File: src/rtl/led_ctrl_pkg.sv
// Shared types for the LED controller: channel mode encoding and sizing helpers.
// Pure declarations; no logic, no latency, no flow control.
// Imported by the interface, the channel sub-module and the top.
package led_ctrl_pkg;

    typedef enum logic [1:0] {
        MODE_OFF   = 2'd0,
        MODE_ON    = 2'd1,
        MODE_BLINK = 2'd2,
        MODE_PWM   = 2'd3
    } mode_t;

    // Channel-index width; a single-channel build still carries a 1-bit index.
    function automatic int chan_w(input int n);
        return (n > 1) ? $clog2(n) : 1;
    endfunction

endpackage

File: src/rtl/led_ctrl_if.sv
// Configuration write port of the LED controller (valid/ready, one write per accept).
// No storage; purely wiring between a config master and led_ctrl.
// Backpressure: master holds cfg_valid and payload until it sees cfg_ready at an edge.
interface led_ctrl_if
    import led_ctrl_pkg::*;
#(
    parameter int NUM_LEDS = 4,
    parameter int CNT_W    = 24,
    parameter int DUTY_W   = 8
) ();

    localparam int CHAN_W = chan_w(NUM_LEDS);

    logic              cfg_valid;
    logic              cfg_ready;
    logic [CHAN_W-1:0] cfg_chan;
    mode_t             cfg_mode;
    logic [CNT_W-1:0]  cfg_period;
    logic [DUTY_W-1:0] cfg_duty;

    modport master (
        output cfg_valid,
        output cfg_chan,
        output cfg_mode,
        output cfg_period,
        output cfg_duty,
        input  cfg_ready
    );

    modport slave (
        input  cfg_valid,
        input  cfg_chan,
        input  cfg_mode,
        input  cfg_period,
        input  cfg_duty,
        output cfg_ready
    );

endinterface

File: src/rtl/led_chan.sv
// One LED channel: mode/period/duty registers, prescaler, PWM step counter, registered LED bit.
// Latency: load/clr take effect at the same edge; led reflects the new mode from the next edge.
// Backpressure: none; load and clr are single-cycle strobes always honoured.
module led_chan
    import led_ctrl_pkg::*;
#(
    parameter int    CNT_W    = 24,
    parameter int    DUTY_W   = 8,
    parameter mode_t RST_MODE = MODE_BLINK
) (
    input  logic              clk,
    input  logic              rst_n,
    input  logic              load,
    input  logic              clr,
    input  mode_t             cfg_mode,
    input  logic [CNT_W-1:0]  cfg_period,
    input  logic [DUTY_W-1:0] cfg_duty,
    output logic              led
);

    localparam logic [DUTY_W-1:0] DUTY_RST = DUTY_W'(1) << (DUTY_W - 1);

    mode_t             mode;
    logic [CNT_W-1:0]  period;
    logic [DUTY_W-1:0] duty;
    logic [CNT_W-1:0]  pcnt;
    logic [DUTY_W-1:0] scnt;

    logic              tick;
    logic [CNT_W-1:0]  pcnt_nxt;
    logic [DUTY_W-1:0] scnt_nxt;
    logic              led_nxt;

    // Tick is the wrap cycle of the prescaler; period=0 ticks every cycle.
    always_comb begin
        tick     = (pcnt == period);
        pcnt_nxt = tick ? '0 : pcnt + 1'b1;
        scnt_nxt = scnt;
        led_nxt  = led;
        if (mode == MODE_PWM && tick) begin
            scnt_nxt = scnt + 1'b1;
        end
        case (mode)
            MODE_OFF:   led_nxt = 1'b0;
            MODE_ON:    led_nxt = 1'b1;
            MODE_BLINK: led_nxt = tick ? ~led : led;
            MODE_PWM:   led_nxt = (scnt < duty);
            default:    led_nxt = 1'b0;
        endcase
    end

    // A load also clears, so a simultaneous clr needs no separate handling.
    always_ff @(posedge clk or negedge rst_n) begin
        if (!rst_n) begin
            mode   <= RST_MODE;
            period <= '0;
            duty   <= DUTY_RST;
            pcnt   <= '0;
            scnt   <= '0;
            led    <= 1'b0;
        end else if (load) begin
            mode   <= cfg_mode;
            period <= cfg_period;
            duty   <= cfg_duty;
            pcnt   <= '0;
            scnt   <= '0;
            led    <= 1'b0;
        end else if (clr) begin
            pcnt   <= '0;
            scnt   <= '0;
            led    <= 1'b0;
        end else begin
            pcnt   <= pcnt_nxt;
            scnt   <= scnt_nxt;
            led    <= led_nxt;
        end
    end

endmodule

File: src/rtl/led_ctrl.sv
// Multi-channel LED driver (off/on/blink/PWM) with a valid/ready config port; LED_CTRL_SYNC_EN adds sync_clr.
// Latency: accepted write loads its channel and clears that LED at the accept edge.
// Backpressure: cfg_ready drops for exactly one cycle after every accept, including discarded ones.
module led_ctrl
    import led_ctrl_pkg::*;
#(
    parameter int NUM_LEDS = 4,
    parameter int CNT_W    = 24,
    parameter int DUTY_W   = 8,
    parameter int RST_MODE = 2
) (
    input  logic                clk,
    input  logic                rst_n,
`ifdef LED_CTRL_SYNC_EN
    input  logic                sync_clr,
`endif
    led_ctrl_if.slave           cfg,
    output logic [NUM_LEDS-1:0] led
);

    localparam int    CHAN_W  = chan_w(NUM_LEDS);
    localparam mode_t RST_M   = mode_t'(RST_MODE[1:0]);

    logic ready_q;
    logic accept;
    logic clr;

    assign accept        = cfg.cfg_valid && ready_q;
    assign cfg.cfg_ready = ready_q;

    always_ff @(posedge clk or negedge rst_n) begin
        if (!rst_n) begin
            ready_q <= 1'b0;
        end else begin
            ready_q <= !accept;
        end
    end

`ifdef LED_CTRL_SYNC_EN
    assign clr = sync_clr;
`else
    assign clr = 1'b0;
`endif

    // Out-of-range indices match no instance, so such writes vanish after the handshake.
    for (genvar i = 0; i < NUM_LEDS; i++) begin : g_chan
        logic load;
        assign load = accept && (cfg.cfg_chan == CHAN_W'(i));

        led_chan #(
            .CNT_W    (CNT_W),
            .DUTY_W   (DUTY_W),
            .RST_MODE (RST_M)
        ) u_chan (
            .clk        (clk),
            .rst_n      (rst_n),
            .load       (load),
            .clr        (clr),
            .cfg_mode   (cfg.cfg_mode),
            .cfg_period (cfg.cfg_period),
            .cfg_duty   (cfg.cfg_duty),
            .led        (led[i])
        );
    end

endmodule
File: src/flat_wrapper.sv
// flat-port wrapper written by rule: the top's interface ports become plain ports
module led_ctrl_flat import led_ctrl_pkg::*;
#(
    parameter int NUM_LEDS = 4,
    parameter int CNT_W    = 24,
    parameter int DUTY_W   = 8,
    parameter int RST_MODE = 2
)
  (clk, rst_n, led, cfg_cfg_valid, cfg_cfg_chan, cfg_cfg_mode, cfg_cfg_period, cfg_cfg_duty, cfg_cfg_ready);
  led_ctrl_if #(.NUM_LEDS(NUM_LEDS), .CNT_W(CNT_W), .DUTY_W(DUTY_W)) cfg_i ();
  input  logic clk;
  input  logic rst_n;
  output logic [NUM_LEDS-1:0] led;
  input wire logic [$bits(cfg_i.cfg_valid)-1:0] cfg_cfg_valid;
  input wire logic [$bits(cfg_i.cfg_chan)-1:0] cfg_cfg_chan;
  input wire logic [$bits(cfg_i.cfg_mode)-1:0] cfg_cfg_mode;
  input wire logic [$bits(cfg_i.cfg_period)-1:0] cfg_cfg_period;
  input wire logic [$bits(cfg_i.cfg_duty)-1:0] cfg_cfg_duty;
  output wire logic [$bits(cfg_i.cfg_ready)-1:0] cfg_cfg_ready;
  assign cfg_i.cfg_valid = cfg_cfg_valid;
  assign cfg_i.cfg_chan = cfg_cfg_chan;
  assign cfg_i.cfg_mode = cfg_cfg_mode;
  assign cfg_i.cfg_period = cfg_cfg_period;
  assign cfg_i.cfg_duty = cfg_cfg_duty;
  assign cfg_cfg_ready = cfg_i.cfg_ready;
  led_ctrl #(.NUM_LEDS(NUM_LEDS), .CNT_W(CNT_W), .DUTY_W(DUTY_W), .RST_MODE(RST_MODE)) u_core (.clk(clk), .rst_n(rst_n), .cfg(cfg_i), .led(led));
endmodule
File: config.mk
export PLATFORM = ihp-sg13g2
export DESIGN_NAME = led_ctrl_flat
export DESIGN_NICKNAME = d
export VERILOG_FILES = /design/src/rtl/led_ctrl_pkg.sv /design/src/rtl/led_ctrl_if.sv /design/src/rtl/led_chan.sv /design/src/rtl/led_ctrl.sv /design/src/flat_wrapper.sv
export SDC_FILE = /design/constraint.sdc
export NUM_CORES = 1
export LEC_CHECK = 0
export BUFFER_PORTS_ARGS = -buffer_cell sg13g2_buf_2
export CAP_MARGIN = 20
export CORE_AREA = 20 20 228 231
export CTS_CLUSTER_SIZE = 4
export DETAILED_ROUTE_END_ITERATION = 8
export DIE_AREA = 0 0 248 251
export HOLD_SLACK_MARGIN = 0.03
export PLACE_DENSITY = 0.77
export RECOVER_POWER = 50
export SYNTH_ARGS = -nofsm -noshare
export SYNTH_HDL_FRONTEND = slang
export SYNTH_HIERARCHICAL = 1
export SYNTH_SLANG_ARGS = --single-unit
File: constraint.sdc
create_clock -name clk -period 1.28 [get_ports clk]
set_input_delay 0.256 -clock clk [delete_from_list [all_inputs] [get_ports clk]]
set_output_delay 0.256 -clock clk [all_outputs]
set_load 0.02 [all_outputs]
== Word level (Yosys, flattened, before mapping) ==
Cells that the tools add are included.

* Bits in registers: 269
* Word-level logic and storage cells: 111
* Input bits: 39

* Reduce and logical (&&, ||, !) cells: 19
* Equality and inequality tests: 23
* $add $sub $neg: 8
* Bitwise logic cells: 4
* Muxes and demuxes: 28
* Order comparisons: 4

{| class="wikitable"
|+ Operator list
! cell !! number
|-
| 24-bit 2-to-1 mux || 8
|-
| 24-bit by 1-bit adder with 24-bit output, second input constant || 4
|-
| 24-bit equality test || 4
|-
| 8-bit 2-to-1 mux || 8
|-
| 8-bit by 1-bit adder with 8-bit output, second input constant || 4
|-
| 8-bit less-than comparator || 4
|-
| 2-bit equality test, second input constant || 10
|-
| 1-bit case mux with 4 select lines || 4
|-
| 3-bit by 2-bit != test with 1-bit output, second input constant || 4
|-
| 2-bit by 1-bit equality test with 1-bit output, second input constant || 5
|-
| 2-bit logical NOT || 5
|-
| 1-bit logical AND || 9
|-
| 1-bit 2-to-1 mux || 8
|-
| 2-bit nonzero test || 4
|-
| 1-bit NOT || 4
|-
| 1-bit logical NOT || 1
|}

== Longest topological paths before layout ==
Gate-level depths: netlist of run 1.

* Word-level depth: 4
* Mapped depth: 8
* Gate-level depth less buffers: 7

== Hierarchy ==
The synthesis of run 1 kept the hierarchy.

{| class="wikitable"
|+ Modules (own cells, without submodules)
! module !! area each (um2) !! seq. area each (um2) !! instances !! cells each
|-
| led_chan || 5835.1 || 3282.2 || 4 || 287
|-
| led_ctrl || 114.3 || 49.0 || 1 || 9
|}

== Worst setup path before layout of run 1 ==
No wires, ideal clock.

* Path kind: register -> register
* From: register u_core.g_chan[0].u_chan.pcnt[16]
* To: register u_core.g_chan[0].u_chan.scnt[7]
* Setup time: 126 ps
* Arrival time: 1282 ps
* Cell stages (with the launch flop): 7
* Setup slack: -127 ps
* Cells stage by stage: dfrbpq_1 > xnor2_1 > nand4_1 > nor4_2 > nand4_1 > or3_1 > a21oi_1

* Longest elaborated chain between the ends: 3

{| class="wikitable"
|+ RTL lines
! element !! RTL line !! RTL
|-
| start, declared || led_chan.sv:26 || <nowiki>logic [CNT_W-1:0] pcnt;</nowiki>
|-
| start signal, assigned || led_chan.sv:73 || <nowiki>pcnt <= pcnt_nxt;</nowiki>
|-
| 24-bit equality test || led_chan.sv:36 || <nowiki>tick = (pcnt == period);</nowiki>
|-
| 1-bit logical AND || led_chan.sv:40 || <nowiki>if (mode == MODE_PWM && tick) begin</nowiki>
|-
| 2-bit nonzero test (no source line) || n/a ||
|-
| end signal, assigned || led_chan.sv:74 || <nowiki>scnt <= scnt_nxt;</nowiki>
|-
| end, declared || led_chan.sv:27 || <nowiki>logic [DUTY_W-1:0] scnt;</nowiki>
|}

Every way passes these cells.
A chain may end at the register's enable or synchronous reset.

== Final worst setup path of run 1 ==
* From: register u_core.g_chan[3].u_chan.pcnt[5]
* To: register u_core.g_chan[3].u_chan.pcnt[23]

* Longest elaborated chain between the ends: 3
* Elaborated cells between the ends (all ways): 4
* Classes of those cells: add/sub (1); eq/ne (1); mux (2)

{| class="wikitable"
|+ RTL lines
! element !! RTL line !! RTL
|-
| start, declared || led_chan.sv:26 ||
|-
| start signal, assigned || led_chan.sv:73 ||
|-
| 24-bit by 1-bit adder with 24-bit output or 24-bit equality test (tied branches) || led_chan.sv:37, led_chan.sv:36 ||
|-
| 24-bit 2-to-1 mux (*) || led_chan.sv:37 || <nowiki>pcnt_nxt = tick ? '0 : pcnt + 1'b1;</nowiki>
|-
| 24-bit 2-to-1 mux (*) || led_chan.sv:61 || <nowiki>end else if (load) begin</nowiki>
|}

Every way passes the cells marked *; elsewhere a longest branch is shown, timed or not.

==> results of run 1 <==
[cell usage after synthesis, types with 8 or more instances]
cell type,n,area share
dfrbpq_1,269,0.56
xnor2_1,144,0.089
nor2_1,142,0.044
mux2_1,120,0.093
xor2_1,68,0.042
nand4_1,56,0.026
nand2_1,48,0.015
nand3_1,41,0.016
buf_1,32,0.0099
o21ai_1,32,0.012
inv_1,25,0.0058
a21oi_1,24,0.0093
and2_1,20,0.0077
nand2b_1,20,0.0077
nor2b_1,20,0.0077
or3_1,16,0.0087
nor3_1,14,0.0054
and3_1,12,0.0065
and4_1,8,0.0050
nand3b_1,8,0.0043
nor4_2,8,0.0074
or2_1,8,0.0031
[worst min-delay path by stage]
stage | start | endpoint | slack [ns] | depth (start not counted)
after floorplan | u_core/g_chan[0].u_chan/duty[2] | u_core/g_chan[0].u_chan/duty[2] | 0.28 | 2
after global placement | u_core/cfg.cfg_ready | u_core/cfg.cfg_ready | 0.29 | 1
after detailed placement | u_core/cfg.cfg_ready | u_core/cfg.cfg_ready | 0.29 | 1
after CTS | cfg_cfg_mode[1] | u_core/g_chan[1].u_chan/mode[1] | 0.04 | 2
after global routing | cfg_cfg_duty[1] | u_core/g_chan[1].u_chan/duty[1] | 0.06 | 2
final | cfg_cfg_duty[0] | u_core/g_chan[0].u_chan/duty[0] | 0.09 | 2
[power by group through the flow]
stage          Combinational, mW  Clock, mW  Sequential (mW)
3_5_place_dp                1.90          0             13.2
6_report                    2.09       15.0             13.2
3_3_place_gp                1.84          0             13.2
2_1_floorplan               1.16          0             13.1
4_1_cts                     2.02       14.9             13.1
5_1_grt                     2.25       15.4             13.2
[layer usage]
layer / wire (µm) / GRT usage
Metal2: 29000 / 0.285
Metal3: 21300 / 0.153
Metal4: 3760 / 0.00455
Metal5: 31 / 0
[flip-flops by register name, summed over array words and instances, names as in the netlist]
signal                       cells
u_core/cfg.cfg_ready             1
u_core/g_chan.u_chan/scnt       32
u_core/g_chan.u_chan/period     96
u_core/g_chan.u_chan/led         4
u_core/g_chan.u_chan/duty       32
u_core/g_chan.u_chan/mode        8
u_core/g_chan.u_chan/pcnt       96
[worst max-delay path: stages, from the launching register on]
cell,delay (ns)
dfrbpq_1,0.21
buf_2,0.12
nand3_1,0.15
nor4_2,0.25
buf_2,0.15
buf_1,0.09
nand4_1,0.20
xor2_1,0.15
nor2_1,0.06
[metrics by stage]
step / hold WS, ns / setup slack (ns) / power (mW) / std cells / setup TNS, ns
6_report: 0.0918 / -0.225 / 30.2 / 1620 / -10.63
5_1_grt: 0.0579 / -0.261 / 30.9 / 1620 / -18.44
4_1_cts: 0.0356 / -0.143 / 30.0 / 1604 / -3.89
3_5_place_dp: 0.292 / -0.193 / 15.1 / 1455 / -7.35
3_3_place_gp: 0.286 / -0.134 / 15.0 / 1453 / -5.21
2_1_floorplan: 0.282 / -0.0730 / 14.2 / 1164 / -0.539
[area by class of cell]
type,instances,area (µm²)
sequential,269,13300
fill,1532,11300
multi-input combinational,830,10200
clock buffer,116,4520
timing repair buffer,370,3720
inverter,25,136
tie,8,58.1
clock inverter,2,12.7
[timing repair]
item | in CTS | in global routing
hold buffers | 1 | 2
setup buffers | 31 | 18
cloned | 0 | 0
endpoints found under the hold margin | 1 | 6
setup endpoints to repair | 123 | 140
pin swaps | 91 | 86
resized for setup | 97 | 93
[kinds of logic after synthesis]
group / synth area share
AO/OA/AOI/OAI: 0.0282
XOR/XNOR: 0.131
buffers and inverters: 0.0157
flip-flops: 0.562
multiplexers: 0.0962
other: 0.000309
AND/OR/NAND/NOR: 0.167
==> metrics.cfg, run 1 <==
[status]
outcome=complete, but fails checks
violations=max-fanout violations, negative setup slack

[worst_setup_path]
cp-endpoint=u_core/g_chan[3].u_chan/pcnt[23]
critPathMaxFanout=3
reg2regPathDepth=8
rrSetupSlack_ns=-0.23
r2r_start=u_core/g_chan[3].u_chan/pcnt[5]
crit_path_end_kind=flip-flop
critPathKind=reg2reg
cp.arrival_ns=1.78
start_kind=flip-flop
r2r_end=u_core/g_chan[3].u_chan/pcnt[23]
cp.required_ns=1.55
crit_start=u_core/g_chan[3].u_chan/pcnt[5]

[sta]
report.final.slew_viol_count=0
rsz0062_at_grt=true
post-route-period-util=1.18
worst_slew_pin_slew_ns=0.295
fmax_mhz=664
drv_fanout=1
setup_viol=130
layout_setup_ws_ns=-0.225
slew_headroom=0.882
fin_crit_ns=1.51
worst_clock_skew_ns=0.00844
hold_viol=0

[yosys]
ys_seq_area_frac=0.562
ys.warnings.count=8
synth_ff_type=dfrbpq_1
syn-cell-area_mm2=0.0235
netlist-cell-type-count=29
ys_ff_latch=269
synthCells=1157
synth.avg_cell_area_um2=20.3

[floorplanning]
io_pins=44
placementRows=55
coreArea_mm2=0.0432
die_h_um=251
taps=0
die_area_mm2=0.0622
initial_utilization=0.543
die_w_um=248

[clock_network]
clkTransAtPathRegs_ns=0.02
cts_sinks=269
clk_latency_ns=0.40
numCtsBuffers=85
clock_path_buffers=3
cts_tree=built
root_buffer=buf_8
cts_max_level=4

[route]
avgRoutedWirePerCell_um=33.4
wl_mm=54.1
dr.first_iter.drc_count=762
avgViaCountPerCell=6.65
drc=0
vias=10800
antenna_left=0
first_pass_iters=5

[flow_run]
maxCapViolCount=0

[placement]
globalplace.congestion=0.496
place_area_mm2=0.0263
place_hpwl_mm=32.3
portBuffers=43

[global_route]
grt_pass1_vias=10700
track_usage=0.107
gr-total-overflow=0
antenna_found_initial=0
grt_pass1_wl_mm=76.4
grt_start_max_net_pins=17

[pwr]
pwr-share-comb=0.069
clkPwrFrac=0.495
p_sw_mw=5.34
p_leak_nw=1040
p_int_mw=24.9
p_per_area_mw_per_mm2=945
switching_share=0.177
max-vdd-ir-drop_v=0.0109
sequentialPowerShare=0.436

[cells_and_area]
antenna_cells=0
drive_gt1_frac=0.247
design_area_mm2=0.0320
final_common_cell=buf_1
num-nets-final=1628
mostFrequentLayoutCells=243 x buf_1, 214 x dfrbpq_1, 144 x xnor2_1, 120 x mux2_1, 101 x buf_16
fin_util=0.739
syn_to_final_growth_pct=36.2

[hold_path]
min_path_type=in2reg

Note: power is estimated with default switching activity, not from simulation.
==> run 2, diff against run 1 <==
--- a/config.mk
+++ b/config.mk
@@ -12,6 +12,7 @@
 export DETAILED_ROUTE_END_ITERATION = 8
 export DIE_AREA = 0 0 248 251
 export HOLD_SLACK_MARGIN = 0.03
+export MAX_ROUTING_LAYER = Metal4
 export PLACE_DENSITY = 0.77
 export RECOVER_POWER = 50
 export SYNTH_ARGS = -nofsm -noshare
==> run 2 against run 1 <==
  * The flow still finishes with violations (max-fanout violations, negative setup slack)
  * Largest power group unchanged
  * Largest cell class unchanged
  * Critical path depth unchanged
  * Total power increased by 0.43%
  * Clock power about the same
  * First-iteration DRC count increased by 7.0%
==> metrics.cfg, run 2 (synthesized netlist as in run 1, its figures left out) <==
[worst_setup_path]
crit_family=simple AND/OR/NAND/NOR gates
crit_slowest_cell=nor4_2
cp.required_ns=1.54  ; about the same
max_stage_delay_ns=0.27  ; +0.02 ns
critPathKind=reg2reg
critical_path.cell_chain=buf_2, nand4_1, nor4_2, buf_1, nand4_1, or2_1, xor2_1, nor2_1
cpMostUsedCell=nand4_1
cp.arrival_ns=1.81  ; +0.03 ns
critPathMaxFanout=3  ; unchanged
crit_buf_inv=2  ; -1
start_kind=flip-flop
crit_path_end_kind=flip-flop

[global_route]
gr-total-overflow=0  ; unchanged
grt_use_metal2=0.285  ; about the same
grtUsagemetal3=0.153  ; about the same
antenna_found_initial=0  ; unchanged
track_usage=0.148  ; +0.0415
grt_pass1_vias=10700  ; +0.10%
grt_pass1_wl_mm=76.8  ; +0.53%
grt_start_max_net_pins=17  ; unchanged
use_metal4=0.00455  ; unchanged
busiest_layer=Metal2

[floorplanning]
taps=0  ; unchanged
die_w_um=248  ; unchanged
coreArea_mm2=0.0432  ; unchanged
initial_utilization=0.543  ; unchanged
io_pins=44  ; unchanged
placementRows=55  ; unchanged
die_area_mm2=0.0622  ; unchanged
die_h_um=251  ; unchanged

[sta]
report.final.slew_viol_count=0  ; unchanged
fin_crit_ns=1.54  ; +0.0363 ns
worst_clock_skew_ns=0.0157  ; +0.00725 ns
setup_viol=132  ; +1.5%
rsz0062_at_grt=true
fmax_mhz=649  ; -2.4%
drv_fanout=1  ; unchanged
slew_headroom=0.877  ; -0.00505
layout_setup_ws_ns=-0.261  ; -0.0363 ns
hold_viol=0  ; unchanged
worst_slew_pin_slew_ns=0.308  ; +0.0127 ns
post-route-period-util=1.20  ; +0.0284

[placement]
place_hpwl_mm=32.3  ; unchanged
portBuffers=43  ; unchanged
post-place-cells=1455  ; unchanged
place_area_mm2=0.0263  ; unchanged
preCtsSetupSlack_ns=-0.193  ; unchanged
globalplace.congestion=0.611  ; +23%

[route]
drc=0  ; unchanged
vias=11000  ; +2.5%
avgRoutedWirePerCell_um=35.1  ; +5.1%
dr.first_iter.drc_count=815  ; +7.0%
antenna_left=0  ; unchanged
first_pass_iters=7  ; +2
wl_mm=57.0  ; +5.4%
avgViaCountPerCell=6.80  ; +2.2%

[cells_and_area]
drive_gt1_frac=0.259  ; +0.0123
fillers=1550  ; +1.2%
finalNonFillerCells=1624  ; +0.25%
syn_to_final_growth_pct=36.9
final_common_cell=buf_1
mostFrequentLayoutCells=245 x buf_1, 209 x dfrbpq_1, 144 x xnor2_1, 120 x mux2_1, 103 x buf_16
design_area_mm2=0.0321  ; +0.48%
multi_input_area_mm2=0.0103  ; +0.53%
antenna_cells=0  ; unchanged
regArea_mm2=0.0133  ; about the same
num-nets-final=1632  ; +0.25%
reg_top3=u_core/g_chan.u_chan/pcnt (96), u_core/g_chan.u_chan/period (96)
fin_util=0.743  ; +0.00357

[clock_network]
cts_sinks=269  ; unchanged
cts_max_level=4  ; unchanged
clock_path_buffers=3  ; unchanged
numCtsBuffers=85  ; unchanged
cts_tree=built
root_buffer=buf_8
clkTransAtPathRegs_ns=0.02  ; about the same
clk_latency_ns=0.41  ; about the same

[status]
outcome=complete, but fails checks
violations=max-fanout violations, negative setup slack

[pwr]
p_leak_nw=1030  ; -1.0%
p_per_area_mw_per_mm2=945  ; about the same
max-vdd-ir-drop_v=0.0199  ; +83%
power_mw=30.3  ; +0.43%

[flow_run]
maxCapViolCount=0  ; unchanged

[hold_path]
min_path_type=in2reg

-- run 2: area by class of cell --
class | count | share of cell area
tie cells | 8 | 0.00181
multi-input cells | 830 | 0.320
repair buffers | 374 | 0.119
clock inverters | 2 | 0.000396
clock buffers | 116 | 0.141
inverters | 25 | 0.00424
flip-flops and latches | 269 | 0.414
-- run 2: routing by layer --
layer | vias to the layer above | wire length (µm)
Metal1 | 5107 | -
Metal5 | - | 0
Metal4 | 0 | 4730
Metal3 | 570 | 21700
Metal2 | 5359 | 30600
-- run 2: repair_timing --
item | CTS | global route
setup buffers | 31 | 23
pin swaps | 91 | 104
gates cloned | 0 | 0
endpoints found under the setup margin | 123 | 140
hold buffers | 1 | 2
resized for setup | 97 | 119
hold endpoints to repair | 1 | 5
-- run 2: worst min-delay path: cells and delay by family --
family	cells	cell delay (ns)
buf+inv	1	0.10
compound gates	1	0.04
simple gates	1	0.05
-- run 2: per-stage QoR --
stage          setup TNS [ns]  hold slack [ns]
2_1_floorplan          -0.539            0.282
3_3_place_gp            -5.21            0.286
3_5_place_dp            -7.35            0.292
4_1_cts                 -3.89           0.0356
5_1_grt                -24.41           0.0325
6_report               -18.16           0.0808
-- run 2: report_power, final --
part           internal, mW  switching, mW
clock network          11.1           3.94
registers              12.7          0.515
logic                  1.15          0.992
total                  24.9           5.45
-- run 2: worst paths after layout --
kind                       slack (ns)  depth (start not counted)                             start                               end
setup / recovery                -0.26                          8  u_core/g_chan[3].u_chan/pcnt[13]  u_core/g_chan[3].u_chan/pcnt[21]
hold / removal                   0.08                          3                   cfg_cfg_duty[6]   u_core/g_chan[2].u_chan/duty[6]
setup reg to reg                -0.26                          8  u_core/g_chan[3].u_chan/pcnt[13]  u_core/g_chan[3].u_chan/pcnt[21]
hold reg to reg                  0.31                          2   u_core/g_chan[1].u_chan/duty[6]   u_core/g_chan[1].u_chan/duty[6]
max in group asynchronous        0.16                          5                             rst_n   u_core/g_chan[0].u_chan/scnt[2]
min in group asynchronous        0.16                          1                             rst_n  u_core/g_chan[1].u_chan/pcnt[13]
==> run 3, diff against run 2 <==
--- a/config.mk
+++ b/config.mk
@@ -5,12 +5,12 @@
 export SDC_FILE = /design/constraint.sdc
 export NUM_CORES = 1
 export LEC_CHECK = 0
-export BUFFER_PORTS_ARGS = -buffer_cell sg13g2_buf_2
 export CAP_MARGIN = 20
-export CORE_AREA = 20 20 228 231
+export CORE_AREA = 20 20 226 229
 export CTS_CLUSTER_SIZE = 4
 export DETAILED_ROUTE_END_ITERATION = 8
-export DIE_AREA = 0 0 248 251
+export DIE_AREA = 0 0 246 249
+export DONT_BUFFER_PORTS = 1
 export HOLD_SLACK_MARGIN = 0.03
 export MAX_ROUTING_LAYER = Metal4
 export PLACE_DENSITY = 0.77
==> run 3 against run 2 <==
  * Hold slack got worse by 0.074 ns
  * Clock power barely moved
  * Largest cell class unchanged
  * Core utilization increased by 1.7 points
  * Highest routed layer unchanged
  * Design area down 0.79%
  * The run still ends with max-fanout violations, negative setup slack unresolved
  * Critical path type unchanged
  * Worst setup slack lost 0.044 ns
==> metrics.cfg, run 3 (synthesized netlist as in run 1, its figures left out) <==
[worst_setup_path]
r2r_end=u_core/g_chan[0].u_chan/scnt[6]
crit_path_end_kind=flip-flop
rrSetupSlack_ns=-0.31  ; -0.04 ns
reg2regPathDepth=9  ; +1
cp.required_ns=1.55  ; about the same
cp.arrival_ns=1.85  ; +0.04 ns
critPathKind=reg2reg
critPathMaxFanout=5  ; +2
r2r_start=u_core/g_chan[0].u_chan/pcnt[20]
start_kind=flip-flop

[sta]
post-route-period-util=1.24  ; +0.0345
hold_viol=0  ; unchanged
worst_clock_skew_ns=0.0217  ; +0.00603 ns
fin_crit_ns=1.59  ; +0.0442 ns
report.final.slew_viol_count=0  ; unchanged
rsz0062_at_grt=true
fmax_mhz=631  ; -2.8%
whs_ns=0.00719  ; -0.0736 ns
layout_setup_ws_ns=-0.306  ; -0.0442 ns
slew_headroom=0.797  ; -0.0800
drv_fanout=1  ; unchanged
setup_viol=132  ; unchanged
worst_slew_pin_slew_ns=0.509  ; +0.201 ns

[placement]
place_hpwl_mm=29.5  ; -8.5%
globalplace.congestion=0.576  ; -5.6%
portBuffers=0  ; -100%
place_area_mm2=0.0253  ; -3.9%

[global_route]
track_usage=0.158  ; +0.00958
antenna_found_initial=0  ; unchanged
gr-total-overflow=0  ; unchanged
grt_pass1_wl_mm=80.0  ; +4.1%
grt_pass1_vias=10500  ; -1.9%
grt_start_max_net_pins=270  ; +253

[route]
avgRoutedWirePerCell_um=35.9  ; +2.2%
dr.first_iter.drc_count=969  ; +19%
drc=0  ; unchanged
vias=10800  ; -2.1%
wl_mm=56.6  ; -0.69%
antenna_left=0  ; unchanged
first_pass_iters=5  ; -2
avgViaCountPerCell=6.85  ; +0.78%

[clock_network]
cts_tree=built
cts_max_level=4  ; unchanged
clk_latency_ns=0.41  ; about the same
root_buffer=buf_8
clkTransAtPathRegs_ns=0.02  ; about the same
cts_sinks=269  ; unchanged
numCtsBuffers=85  ; unchanged
clock_path_buffers=3  ; unchanged

[pwr]
p_int_mw=24.9  ; +0.17%
clkPwrFrac=0.497  ; +0.002
sequentialPowerShare=0.437  ; +0.002
p_per_area_mw_per_mm2=950  ; +0.52%
pwr-share-comb=0.065  ; -0.006
max-vdd-ir-drop_v=0.0341  ; +72%
p_leak_nw=990  ; -4.2%
switching_share=0.176  ; -0.00364
p_sw_mw=5.32  ; -2.3%

[floorplanning]
io_pins=44  ; unchanged
initial_utilization=0.559  ; +0.0165
taps=0  ; unchanged
coreArea_mm2=0.0419  ; -3.0%
placementRows=54  ; -1.8%
die_w_um=246  ; -0.81%
die_area_mm2=0.0613  ; -1.6%
die_h_um=249  ; -0.80%

[cells_and_area]
multi_input_area_mm2=0.0103  ; about the same
final_common_cell=dfrbpq_1
drive_gt1_frac=0.245  ; -0.0146
regArea_mm2=0.0133  ; about the same
num-nets-final=1577  ; -3.4%
design_area_mm2=0.0319  ; -0.79%
syn_to_final_growth_pct=35.8
fillers=1358  ; -12%
reg_top3=u_core/g_chan.u_chan/pcnt (96), u_core/g_chan.u_chan/period (96)
fin_util=0.760  ; +0.0166
antenna_cells=0  ; unchanged
mostFrequentLayoutCells=208 x dfrbpq_1, 207 x buf_1, 144 x xnor2_1, 120 x mux2_1, 96 x buf_16

[status]
violations=max-fanout violations, negative setup slack
outcome=complete, but fails checks

[hold_path]
min_path_type=in2async

[flow_run]
maxCapViolCount=0  ; unchanged

## run 3: power by group through the flow
stage / Clock (mW) / Combinational [mW] / Sequential, mW
floorplan: 0 / 1.16 / 13.1
global placement: 0 / 1.51 / 13.2
detailed placement: 0 / 1.57 / 13.2
CTS: 14.9 / 1.81 / 13.2
global route: 15.4 / 2.12 / 13.3
finish: 15.0 / 1.98 / 13.2
## run 3: stage by stage
| stage | worst slack [ns] | cells | total power, mW | setup TNS, ns |
|---|---|---|---|---|
| after floorplan | -0.0730 | 1164 | 14.2 | -0.539 |
| after global placement | -0.0837 | 1374 | 14.7 | -2.12 |
| after detailed placement | -0.169 | 1375 | 14.8 | -5.21 |
| after CTS | -0.250 | 1558 | 29.9 | -8.04 |
| after global routing | -0.414 | 1578 | 30.9 | -24.17 |
| final | -0.306 | 1578 | 30.3 | -14.26 |
## run 3: area by class of cell
type,instances,share of cell area
Inverter,25,0.00427
Multi-Input combinational cell,830,0.323
Clock inverter,2,0.000399
Clock buffer,125,0.144
Sequential cell,269,0.417
Tie cell,8,0.00182
Timing Repair Buffer,319,0.109
## run 3: critical path, cell delays in order, from the launching register on
cell and delay, ns:
dfrbpq_1 0.18, xnor2_1 0.11, nand4_1 0.23, nor4_2 0.21
buf_2 0.17, buf_8 0.09, nand4_1 0.11, buf_4 0.12
or3_1 0.15, a21oi_1 0.07
## run 3: layer usage
layer / vias up / track usage / wire length [µm]
Metal2: 5224 / 0.302 / 29600
Metal4: 0 / 0.0124 / 4890
Metal3: 594 / 0.159 / 22100
Metal5: - / - / 0
Metal1: 4989 / - / -
## run 3: worst max-delay path by stage
stage	cells past startpoint	from	to	slack, ns
floorplan	6	u_core/g_chan[0].u_chan/pcnt[18]	u_core/g_chan[0].u_chan/scnt[6]	-0.07
CTS	8	u_core/g_chan[0].u_chan/pcnt[6]	u_core/g_chan[0].u_chan/scnt[4]	-0.25
detailed placement	7	cfg_cfg_valid	u_core/g_chan[2].u_chan/period[0]	-0.17
global route	9	u_core/g_chan[0].u_chan/period[4]	u_core/g_chan[0].u_chan/scnt[6]	-0.41
finish	9	u_core/g_chan[0].u_chan/pcnt[20]	u_core/g_chan[0].u_chan/scnt[6]	-0.31
global placement	8	u_core/g_chan[2].u_chan/period[18]	u_core/g_chan[2].u_chan/scnt[6]	-0.08
## run 3: repair_timing
action	in CTS	in global routing
pin swaps	78	127
endpoints found under the setup margin	137	162
hold buffers	35	0
setup buffers	21	24
gates resized for setup	85	152
endpoints found under the hold margin	137	0
